$ cat config.mk
export PLATFORM = ihp-sg13g2
export DESIGN_NAME = dm_arbiter
export DESIGN_NICKNAME = d
export VERILOG_FILES = /design/src/rtl/dm_arb_pkg.sv /design/src/rtl/dm_arb_pick.sv /design/src/rtl/dm_arbiter.sv
export SDC_FILE = /design/constraint.sdc
export NUM_CORES = 1
export LEC_CHECK = 0
export BUFFER_PORTS_ARGS = -buffer_cell sg13g2_buf_2
export CAP_MARGIN = 20
export CORE_MARGIN = 35
export CORE_UTILIZATION = 47
export DETAILED_ROUTE_END_ITERATION = 16
export PLACE_DENSITY = 0.82
export SYNTH_ARGS = -nofsm -noshare
export SYNTH_HDL_FRONTEND = slang
export SYNTH_SLANG_ARGS = --single-unit
$ cat constraint.sdc
create_clock -name clk -period 1.6 [get_ports clk]
set_input_delay 0.16 -clock clk [delete_from_list [all_inputs] [get_ports clk]]
set_output_delay 0.16 -clock clk [all_outputs]
set_load 0.03 [all_outputs]
$ cat src/rtl/dm_arb_pkg.sv
// Shared types and constants for the dual-port data-memory arbiter.
package dm_arb_pkg;

    typedef enum logic [1:0] {
        IDLE   = 2'd0,
        ACCESS = 2'd1,
        DONE   = 2'd2
    } state_t;

    typedef logic port_id_t;

    localparam port_id_t PORT_CPU = 1'b0;
    localparam port_id_t PORT_AUX = 1'b1;

    // Memory word width and the byte-offset bits that must be zero for an aligned access.
    localparam int unsigned DATA_W     = 32;
    localparam int unsigned BYTE_OFS_W = 2;
    localparam int unsigned MEM_AW     = 32;

endpackage

$ cat src/rtl/dm_arb_pick.sv
// Combinational arbitration decision: requests (and last grant) -> winning port.
// DM_ARB_RR_EN defined: round-robin between simultaneous requesters.
// DM_ARB_RR_EN undefined: fixed priority, port 0 always wins.
module dm_arb_pick
    import dm_arb_pkg::*;
(
    input  logic     req0,
    input  logic     req1,
`ifdef DM_ARB_RR_EN
    input  port_id_t last,
`endif
    output logic     any,
    output port_id_t winner
);

    // Pick the winner among the active requests.
    always_comb begin
        any    = req0 | req1;
        winner = PORT_CPU;
`ifdef DM_ARB_RR_EN
        if (req0 && req1) begin
            winner = (last == PORT_CPU) ? PORT_AUX : PORT_CPU;
        end else if (req1) begin
            winner = PORT_AUX;
        end
`else
        if (!req0 && req1) begin
            winner = PORT_AUX;
        end
`endif
    end

endmodule

$ cat src/rtl/dm_arbiter.sv
// Two-master arbiter in front of a single-ported data memory.
// Each access walks IDLE -> ACCESS -> DONE; the ack pulse is registered and
// appears during DONE. Misaligned or out-of-range accesses fault: the write is
// suppressed, read data is zero and err is raised with the ack.
// Optional macro DM_ARB_RR_EN selects round-robin instead of fixed priority.
module dm_arbiter
    import dm_arb_pkg::*;
#(
    parameter int unsigned DEPTH_WORDS = 3072,
    parameter int unsigned AW          = 32
) (
    input  logic          clk,
    input  logic          reset,
    input  logic          req0,
    input  logic          we0,
    input  logic [AW-1:0] addr0,
    input  logic [31:0]   wd0,
    output logic          ack0,
    output logic [31:0]   rd0,
    output logic          err0,
    input  logic          req1,
    input  logic          we1,
    input  logic [AW-1:0] addr1,
    input  logic [31:0]   wd1,
    output logic          ack1,
    output logic [31:0]   rd1,
    output logic          err1,
    output logic [31:0]   mem_addr,
    output logic [31:0]   mem_wd,
    output logic          mem_we,
    input  logic [31:0]   mem_rd,
    output logic          busy
);

    state_t        state;
    state_t        state_nxt;

    logic          any_req;
    port_id_t      pick;

    logic          sel_we;
    logic [AW-1:0] sel_addr;
    logic [31:0]   sel_wd;
    logic [AW-1:0] word_idx;
    logic          sel_fault;

    port_id_t      win_q;
    logic          we_q;
    logic [AW-1:0] addr_q;
    logic [31:0]   wd_q;
    logic          fault_q;
    logic [31:0]   rdata_q;
    logic          ack0_q;
    logic          ack1_q;
    logic          err0_q;
    logic          err1_q;

`ifdef DM_ARB_RR_EN
    port_id_t      last_q;

    // Remember the last granted port; resetting to AUX hands the first contention to CPU.
    always_ff @(posedge clk) begin
        if (reset) begin
            last_q <= PORT_AUX;
        end else if (state == IDLE && any_req) begin
            last_q <= pick;
        end
    end

    dm_arb_pick u_pick (
        .req0   (req0),
        .req1   (req1),
        .last   (last_q),
        .any    (any_req),
        .winner (pick)
    );
`else
    dm_arb_pick u_pick (
        .req0   (req0),
        .req1   (req1),
        .any    (any_req),
        .winner (pick)
    );
`endif

    // Route the winning requester's command and classify it as faulting or not.
    always_comb begin
        if (pick == PORT_AUX) begin
            sel_we   = we1;
            sel_addr = addr1;
            sel_wd   = wd1;
        end else begin
            sel_we   = we0;
            sel_addr = addr0;
            sel_wd   = wd0;
        end
        word_idx  = sel_addr >> BYTE_OFS_W;
        sel_fault = (sel_addr[BYTE_OFS_W-1:0] != '0) ||
                    (word_idx >= AW'(DEPTH_WORDS));
    end

    // FSM state register.
    always_ff @(posedge clk) begin
        if (reset) begin
            state <= IDLE;
        end else begin
            state <= state_nxt;
        end
    end

    // FSM next-state: requests are only looked at in IDLE.
    always_comb begin
        state_nxt = IDLE;
        unique case (state)
            IDLE:    state_nxt = any_req ? ACCESS : IDLE;
            ACCESS:  state_nxt = DONE;
            DONE:    state_nxt = IDLE;
            default: state_nxt = IDLE;
        endcase
    end

    // FSM outputs: the write strobe is gated by reset so a reset in ACCESS kills the write.
    always_comb begin
        busy   = (state != IDLE);
        mem_we = (state == ACCESS) && we_q && !fault_q && !reset;
    end

    // Latch the granted command in IDLE, capture read data and raise ack/err leaving ACCESS.
    always_ff @(posedge clk) begin
        if (reset) begin
            win_q   <= PORT_CPU;
            we_q    <= 1'b0;
            addr_q  <= '0;
            wd_q    <= '0;
            fault_q <= 1'b0;
            rdata_q <= '0;
            ack0_q  <= 1'b0;
            ack1_q  <= 1'b0;
            err0_q  <= 1'b0;
            err1_q  <= 1'b0;
        end else begin
            ack0_q <= 1'b0;
            ack1_q <= 1'b0;
            err0_q <= 1'b0;
            err1_q <= 1'b0;
            unique case (state)
                IDLE: begin
                    if (any_req) begin
                        win_q   <= pick;
                        we_q    <= sel_we;
                        addr_q  <= sel_addr;
                        wd_q    <= sel_wd;
                        fault_q <= sel_fault;
                    end
                end
                ACCESS: begin
                    rdata_q <= (we_q || fault_q) ? '0 : mem_rd;
                    ack0_q  <= (win_q == PORT_CPU);
                    ack1_q  <= (win_q == PORT_AUX);
                    err0_q  <= fault_q && (win_q == PORT_CPU);
                    err1_q  <= fault_q && (win_q == PORT_AUX);
                end
                default: ;
            endcase
        end
    end

    assign mem_addr = 32'(addr_q);
    assign mem_wd   = wd_q;
    assign ack0     = ack0_q;
    assign ack1     = ack1_q;
    assign err0     = err0_q;
    assign err1     = err1_q;
    assign rd0      = rdata_q;
    assign rd1      = rdata_q;

endmodule

==> results of run 1 <==
==> path summary, 6_finish.rpt <==
check,startpoint,end,slack [ps],depth (start not counted)
setup / recovery,state[1]$_SDFF_PP0_,mem_we,400,4
hold / removal,reset,state[1]$_SDFF_PP0_,40,2
setup reg to reg,state[0]$_SDFF_PP0_,mem_wd[9]$_SDFFE_PP0P_,430,7
hold reg to reg,win_q$_SDFFE_PP0P_,win_q$_SDFFE_PP0P_,300,2
==> routing by layer <==
layer	GRT usage	up-vias	share of wire
Metal1	-	2638	-
Metal2	0.190	2241	0.51
Metal3	0.143	48	0.48
Metal4	0	0	0.0064
Metal5	0	-	0
==> worst register-to-register path, stage by stage (launching register included) <==
cell,delay (ps)
dfrbpq_1,190
nor2_2,100
inv_1,90
nor2_2,80
buf_1,170
buf_1,200
nor2_1,70
nor3_1,130
==> cell usage in the layout, fill, tap and decap left out, drive strengths merged <==
cell and instances:
a21oi 4, a221oi 1, a22oi 33, and2 4, and3 1, buf 386, dfrbpq 105, inv 9
mux2 64, nand2b 4, nand4 2, nor2 166, nor2b 4, nor3 69, nor4 7, o21ai 1
or2 1, or4 1, tiehi 105
==> cells in the mapped netlist, drive strengths merged, types with 2 or more instances <==
cell / count / share of area
nand4: 2 / 0.0023
and2: 4 / 0.0038
nor2: 166 / 0.13
nor4: 7 / 0.0079
mux2: 64 / 0.12
nor2b: 4 / 0.0038
nor3: 69 / 0.066
buf: 73 / 0.083
a22oi: 33 / 0.037
a21oi: 4 / 0.0038
dfrbpq: 105 / 0.53
inv: 2 / 0.0011
nand2b: 4 / 0.0043
==> through the flow <==
stage,setup WS [ps],area (um2),std cells
after global placement,361,12900,942
after CTS,380,13700,967
after floorplan,658,10400,647
final,402,13700,967
after global routing,295,13700,967
after detailed placement,337,12900,943
==> sequential cells by signal, summed over array words and instances (netlist names) <==
name      count
err1          1
mem_addr     32
mem_wd       32
win_q         1
we_q          1
err0          1
ack0          1
state         2
ack1          1
fault_q       1
rd0          32
==> cell families (layout without fill, tap and decap cells) <==
| group | count (synthesis) | after routing |
|---|---|---|
| simple gates | 259 | 259 |
| flops | 105 | 105 |
| buf+inv | 75 | 395 |
| mux | 64 | 64 |
| compound gates | 39 | 39 |
| other cells | 1 | 105 |
==> final cells by class <==
class | count | area [um2] | area share
flip-flops and latches | 105 | 5140 | 0.376
repair buffers | 369 | 3290 | 0.241
inverters | 2 | 10.9 | 0.000796
clock buffers | 17 | 749 | 0.0548
clock inverters | 7 | 38.1 | 0.00279
tie cells | 105 | 762 | 0.0557
multi-input cells | 362 | 3670 | 0.269
==> power groups by stage <==
stage / clock network [mW] / registers, mW / logic (mW)
after floorplan: 0 / 4.12 / 0.530
after global placement: 0 / 3.94 / 1.15
after detailed placement: 0 / 3.94 / 1.16
after CTS: 2.32 / 3.91 / 1.16
after global routing: 2.40 / 3.93 / 1.26
final: 2.27 / 3.91 / 1.16
==> qor.csv, run 1 <==
metric,value,unit
Metal3 wire len,14100,um
Setup TNS,0,ps
Num CTS Buffers,17,
Clock Skew,5.51,ps
Placer Congestion,0.626,
H-tree depth reported by CTS,4,
Initial Util,0.482,
DR iter-0 viols,271,
CTS resizes,0,
total of max-cap violations,0,
main combinational cell family by area after synthesis,simple AND/OR/NAND/NOR gates,
final slew viol count,0,
Slew @ Worst Pin,298,ps
crit path cell chain,nand2b_2 -> nor2_1 -> and3_1 -> buf_2,
CP top delay family,simple AND/OR/NAND/NOR gates,
Final setup viols,0,
internal power,5.81,mW
Metal4 wire length,186,um
xor and xnor area share after synthesis,0,
Util after Layout,0.683,
largest net degree at the start of global routing,17,
Sw Share,0.209,
NetSw,1.54,mW
RSZ-0062 raised after global routing,no,
Mapped Cells,543,
post-synthesis sequential area ratio,0.534,
post-synthesis compound-gate area fraction,0.0434,
clock slew at reported path FFs,30,ps
GRT overflow,0,
# diodes,0,
CP max stage delay,180,ps
Slew HR,0.881,
Vias/cell,5.10,
proportion of layout cells with a drive suffix above 1,0.340,
final WL,29300,um
Core Footprint,20000,um2
Yosys warning total,1,
fin nets,1128,
cts hold-fix bufs,0,
first drt pass iteration count,4,
HPWL Detailed,25600,um
worst vdd ir,4240,uV
initial antenna violation count,0,
Port Buffers,299,
Final Cycle Share,0.748,
CP max-delay cell,dfrbpq_1,
DRC Markers,0,
die width,213,um
GRT Total Usage,0.0820,
CTS Buffer Depth,2,
Die Y,213,um
critical path arrival,1040,ps
proportion of power drawn by the clock network,0.310,
syn_area_per_cell,17.7,um2
max-fanout violation count,1,
Worst Path Max Fanout,7,
"Clk Latency, worst-skew pair",290,ps
cell area after synthesis,9640,um2
Antenna Nets Post-Route,0,
num ports,300,
Sink Count,105,
DR WL/cell,30.3,um
Layout fillers,1012,
Fin Hold WS,43.1,ps
share of total power in sequential cells,0.532,
Synth cell types,25,
mux cell area share after synthesis,0.121,
Crit. End Element,output pin,
FMAX,835,MHz
Cell Rows,37,
number of synthesized register bits,105,
# Post-CTS Setup Buffers,0,
failing checks,fanout limit,
pwr dens,537,nW/um2
Startpoint Class,flop,
wl on Metal2,15000,um
outcome,"finished, violations left",
Crit Path Category,reg2out,
Fin. Hold Viols,0,
Worst EP required,1440,ps
Lkg Pwr,483,nW
Vias,4927,
CTS tree,built,
crit path buf inv count,1,
Worst Hold Class,in2reg,
Simple-Gate Fraction of Synth Area,0.217,
combinational share of power,0.158,
predominant post-synthesis flop cell,dfrbpq_1,
Die ar.,45400,um2
number of global-route vias before repair,5178,
Pwr Total,7.34,mW
Tap Cells,0,
P&R area growth vs syn,41.9,%
first-pass GRT wire length,40500,um
Period minus WS final,1200,ps
CTS root buf,buf_8,
Power figures use the tool's default switching activity.
==> inputs of run 2 (changes only) <==
- CORE_UTILIZATION: 47 -> 43
- PLACE_DENSITY: 0.82 -> 0.78
- clock period: 1.6 -> 1 ns (I/O delays scaled with it)
==> run 2 against run 1 <==
Compared with the run above: the flow still finishes with violations (fanout limit); critical path depth stayed put; highest routed layer unchanged; utilization is 0.16 points lower; critical endpoint unchanged; total power is 63% higher; die area is 6.2% higher; register-to-register slack worse by 380 ps; hold slack worse by 18 ps.
==> qor.csv, run 2 (synthesis results as in run 1) <==
metric,value,unit,change
outcome,"finished, violations left",,
failing checks,fanout limit,,
proportion of layout cells with a drive suffix above 1,0.375,,+0.0348
number of global-route vias before repair,5416,,+4.6%
Slew @ Worst Pin,184,ps,-114 ps
GRT Total Usage,0.0830,,+0.000975
combinational share of power,0.176,,+0.018
Startpoint Class,flop,,
first-pass GRT wire length,43500,um,+7.4%
die width,220,um,+3.1%
critical path arrival,880,ps,-160 ps
Worst EP required,900,ps,-540 ps
Initial Util,0.449,,-0.0323
crit path buf inv count,1,,unchanged
Worst Path Max Fanout,2,,-5
fin nets,1161,,+2.9%
H-tree depth reported by CTS,4,,unchanged
"Clk Latency, worst-skew pair",290,ps,about the same
CTS root buf,buf_8,,
Core Footprint,21400,um2,+7.2%
CP max-delay cell,dfrbpq_2,,
largest net degree at the start of global routing,17,,unchanged
Cell Rows,38,,+2.7%
crit path cell chain,nand2b_2 -> nor2_2 -> and3_1 -> buf_8,,
DRC Markers,0,,unchanged
share of total power in sequential cells,0.522,,-0.010
Clock Skew,5.58,ps,+0.0639 ps
worst vdd ir,13500,uV,+220%
NetSw,2.50,mW,+63%
Placer Congestion,0.614,,-1.8%
pwr dens,821,nW/um2,+53%
DR WL/cell,31.6,um,+4.2%
Vias,5091,,+3.3%
total of max-cap violations,0,,unchanged
Worst Hold Class,in2reg,,
most frequent cells in the layout,"buf_2, nor2_1, tiehi, dfrbpq_1",,
CTS Buffer Depth,2,,unchanged
HPWL Detailed,26100,um,+2.0%
internal power,9.51,mW,+64%
Util after Layout,0.682,,-0.00163
DR iter-0 viols,213,,-21%
Tap Cells,0,,unchanged
final slew viol count,0,,unchanged
FMAX,1020,MHz,
initial antenna violation count,0,,unchanged
CTS tree,built,,
Die Y,220,um,+3.1%
Final Cycle Share,0.985,,
Sw Share,0.208,,-0.00112
Register Area,5150,um2,about the same
Fin Hold WS,24.6,ps,-18.5 ps
Fin. Hold Viols,0,,unchanged
Period minus WS final,985,ps,
Lkg Pwr,545,nW,+13%
max-fanout violation count,1,,unchanged
Slew HR,0.927,,+0.0455
Crit Path Category,reg2out,,
Layout fillers,1036,,+2.4%
CP max stage delay,190,ps,about the same
Port Buffers,299,,unchanged
RSZ-0062 raised after global routing,yes,,
first drt pass iteration count,4,,unchanged
num ports,300,,unchanged
final WL,31600,um,+7.8%
Crit. End Element,output pin,,
proportion of power drawn by the clock network,0.302,,-0.008
Final setup viols,0,,unchanged
CP top delay family,simple AND/OR/NAND/NOR gates,,
Vias/cell,5.09,,about the same
Die ar.,48300,um2,+6.2%
clock slew at reported path FFs,30,ps,about the same
Sink Count,105,,unchanged
# diodes,0,,unchanged
Antenna Nets Post-Route,0,,unchanged
GRT overflow,0,,unchanged
Num CTS Buffers,17,,unchanged
"commonest non-fill, non-tap cell in the layout",buf_2,,
area of the multi-input gates,3710,um2,+0.99%
P&R area growth vs syn,51.7,%,
run 2: worst paths after layout:
kind,startpoint,cells past startpoint,slack (ps),end
worst max-delay path,state[1]$_SDFF_PP0_,4,20,mem_we
worst max register to register,state[1]$_SDFF_PP0_,7,50,rd0[14]$_SDFFE_PP0P_
worst min-delay path,mem_rd[23],3,20,rd0[23]$_SDFFE_PP0P_
worst min register to register,win_q$_SDFFE_PP0P_,1,290,ack0$_SDFF_PP0_
run 2: timing repair:
action | 4_1_cts | 5_1_grt
setup buffers | 4 | 1
hold endpoints to repair | 31 | 0
hold buffers | 31 | 0
pin swaps | 3 | 5
gates resized for setup | 7 | 23
setup endpoints to repair | 22 | 65
gates cloned | 0 | 0
run 2: final cells by class:
type	count	area share
Clock buffer	17	0.0513
Clock inverter	7	0.00261
Inverter	2	0.000869
Multi-Input combinational cell	362	0.254
Sequential cell	105	0.352
Tie cell	105	0.0521
Timing Repair Buffer	402	0.287
run 2: worst reg2reg max path, stage delays in order (launching register included):
cell and delay, ps:
dfrbpq_2 190, nand2b_2 110, buf_1 90, nor3_2 100, buf_8 110, buf_4 110, a22oi_1 60, nor2_1 60
run 2: stage by stage:
step	instances	setup WS, ps	setup TNS [ps]	cell area (um2)	total power, mW
floorplan	647	58.0	0	10400	7.44
detailed placement	940	-89.5	-1390	13100	8.28
CTS	999	-2.75	-2.75	14500	12.0
global placement	940	-59.8	-768	13100	8.25
global route	1000	-43.7	-135	14600	12.4
finish	1000	15.3	0	14600	12.0
run 2: power by group through the flow:
stage | Sequential, mW | Clock [mW] | Combinational [mW]
floorplan | 6.59 | 0 | 0.847
global placement | 6.30 | 0 | 1.95
detailed placement | 6.31 | 0 | 1.96
CTS | 6.27 | 3.68 | 2.08
global route | 6.29 | 3.83 | 2.28
finish | 6.27 | 3.62 | 2.11
run 2: metal layers:
metal   up-vias  track usage  wire length, um
Metal5        -            0                0
Metal4        0     0.000356              355
Metal3       56        0.145            15300
Metal2     2332        0.190            15900
Metal1     2703            -                -
==> inputs of run 3 (changes only) <==
- REMOVE_ABC_BUFFERS: not set -> 1
==> run 3 against run 2 <==
Compared with the run above: the run still ends with fanout limit unresolved; register-to-register slack lost 40 ps; sequential power is essentially flat; setup slack lost 6.9 ps; first-iteration DRC count grew 36%; fmax shrank 0.70%; non-clock buffer count grew 18; utilization grew 1.2 points; final area grew 1.8%; flip-flop and latch count is the same; routed wire length grew 1.7%.
==> qor.csv, run 3 (synthesis results as in run 1) <==
metric,value,unit,change
pwr dens,812,nW/um2,-1.0%
beginning of the critical path,state[1]$_SDFF_PP0_,,
Core Footprint,21400,um2,unchanged
P&R area growth vs syn,54.5,%,
DRC Markers,0,,unchanged
FMAX,1010,MHz,-0.70%
Crit Path Category,reg2reg,,
internal power,9.55,mW,+0.46%
Tap Cells,0,,unchanged
Metal3 wire len,15800,um,+3.1%
DR WL/cell,31.5,um,about the same
GRT Total Usage,0.0840,,+0.00105
Metal4 wire length,450,um,+27%
Port Buffers,299,,unchanged
Die ar.,48300,um2,unchanged
share of total power in sequential cells,0.518,,-0.004
Sw Share,0.210,,+0.00231
"Clk Latency, worst-skew pair",290,ps,about the same
R2R setup slack,8,ps,-40 ps
Num CTS Buffers,17,,unchanged
Final setup viols,0,,unchanged
FF-to-FF path depth,7,,unchanged
largest net degree at the start of global routing,17,,unchanged
RR Endpoint,rd0[0]$_SDFFE_PP0P_,,
Die Y,220,um,unchanged
failing checks,fanout limit,,
RR Startpoint,state[1]$_SDFF_PP0_,,
Clock Skew,2.84,ps,-2.74 ps
combinational share of power,0.181,,+0.005
Post-DP Area,13400,um2,+2.3%
worst vdd ir,10900,uV,-19%
Cell Rows,38,,unchanged
max-fanout violation count,1,,unchanged
post-route cell area,14900,um2,+1.8%
Placed Instances,962,,+2.3%
# diodes,0,,unchanged
Slew @ Worst Pin,213,ps,+29.3 ps
Worst EP required,1170,ps,+270 ps
initial antenna violation count,0,,unchanged
NetSw,2.54,mW,+1.9%
Worst Setup EP,rd0[0]$_SDFFE_PP0P_,,
Vias,5194,,+2.0%
fin cells,1018,,+1.8%
Period minus WS final,992,ps,+6.91 ps
Crit. End Element,flop,,
Worst Hold Class,in2reg,,
final WL,32100,um,+1.7%
Vias/cell,5.10,,+0.22%
num ports,300,,unchanged
first drt pass iteration count,5,,+1
HPWL Detailed,26400,um,+1.4%
wl on Metal2,15900,um,about the same
fin nets,1179,,+1.6%
Slew HR,0.915,,-0.0117
Sink Count,105,,unchanged
proportion of power drawn by the clock network,0.301,,about the same
Placer Congestion,0.631,,+2.7%
Antenna Nets Post-Route,0,,unchanged
Initial Util,0.449,,unchanged
clock slew at reported path FFs,30,ps,about the same
Final Cycle Share,0.992,,+0.00691
Startpoint Class,flop,,
Hold Path Depth,3,,unchanged
Worst Path Max Fanout,8,,+6
Lkg Pwr,538,nW,-1.3%
Pwr Total,12.1,mW,+0.76%
Fin. Hold Viols,0,,unchanged
CTS root buf,buf_8,,
DR iter-0 viols,290,,+36%
first-pass GRT wire length,44000,um,+1.0%
H-tree depth reported by CTS,4,,unchanged
CTS tree,built,,
RSZ-0062 raised after global routing,yes,,
critical path arrival,1160,ps,+280 ps
outcome,"finished, violations left",,
most frequent cells in the layout,"buf_2, nor2_1, tiehi, dfrbpq_1, mux2_1",,
proportion of layout cells with a drive suffix above 1,0.373,,-0.00172
total of max-cap violations,0,,unchanged
number of global-route vias before repair,5393,,-0.42%
final slew viol count,0,,unchanged
die width,220,um,unchanged
CTS Buffer Depth,2,,unchanged
GRT overflow,0,,unchanged
"commonest non-fill, non-tap cell in the layout",buf_2,,
## run 3: cell types whose count changed in the layout (fill, tap and decap cells not counted), sizes merged
cell,delta
buf,+23
dlygate4sd3,-5
## run 3: area by class of cell
cell class	count	area (um2)
fill	997	6560
sequential	105	5150
timing repair buffer	420	4410
multi-input combinational	362	3760
tie	105	762
clock buffer	17	749
clock inverter	7	38.1
inverter	2	12.7
## run 3: critical path: stages (launching register included)
cell and delay (ps):
dfrbpq_2 180, nand2b_2 110, buf_2 90, nor3_2 90, buf_8 120, buf_4 110
a22oi_1 80, nor2_1 70
## run 3: power groups by stage
stage,clock [mW],sequential [mW],combinational (mW)
finish,3.64,6.26,2.19
global placement,0,6.30,2.02
floorplan,0,6.65,0.674
global route,3.85,6.29,2.35
CTS,3.69,6.26,2.12
detailed placement,0,6.31,2.04
## run 3: metal layers
metal | share of wire | global-route usage | vias to the layer above
Metal1 | - | - | 2746
Metal2 | 0.49 | 0.190 | 2352
Metal3 | 0.49 | 0.149 | 96
Metal4 | 0.014 | 0.000446 | 0
Metal5 | 0 | 0 | -
## run 3: worst min path at each step
stage / from / to
finish: mem_rd[24] / rd0[24]$_SDFFE_PP0P_
detailed placement: win_q$_SDFFE_PP0P_ / ack0$_SDFF_PP0_
global route: mem_rd[24] / rd0[24]$_SDFFE_PP0P_
global placement: mem_rd[18] / rd0[18]$_SDFFE_PP0P_
CTS: mem_rd[9] / rd0[9]$_SDFFE_PP0P_
floorplan: reset / fault_q$_SDFFE_PP0P_
## run 3: metrics by stage
step / setup slack [ps] / TNS, ps / utilization / hold slack (ps)
5_1_grt: -31.2 / -534 / 0.694 / 12.1
2_1_floorplan: -1890 / -134100 / - / 156
3_3_place_gp: -45.3 / -45.3 / 0.625 / 282
6_report: 8.42 / 0 / 0.694 / 21.1
3_5_place_dp: -237 / -1980 / 0.626 / 291
4_1_cts: -4.60 / -4.60 / 0.685 / 0.609
## run 3: what timing repair did
| action | in CTS | in global routing |
|---|---|---|
| pin swaps | 3 | 29 |
| hold endpoints to repair | 26 | 0 |
| endpoints found under the setup margin | 5 | 71 |
| hold buffers | 26 | 0 |
| gates cloned | 0 | 0 |
| setup buffers | 3 | 4 |
| resized for setup | 5 | 25 |
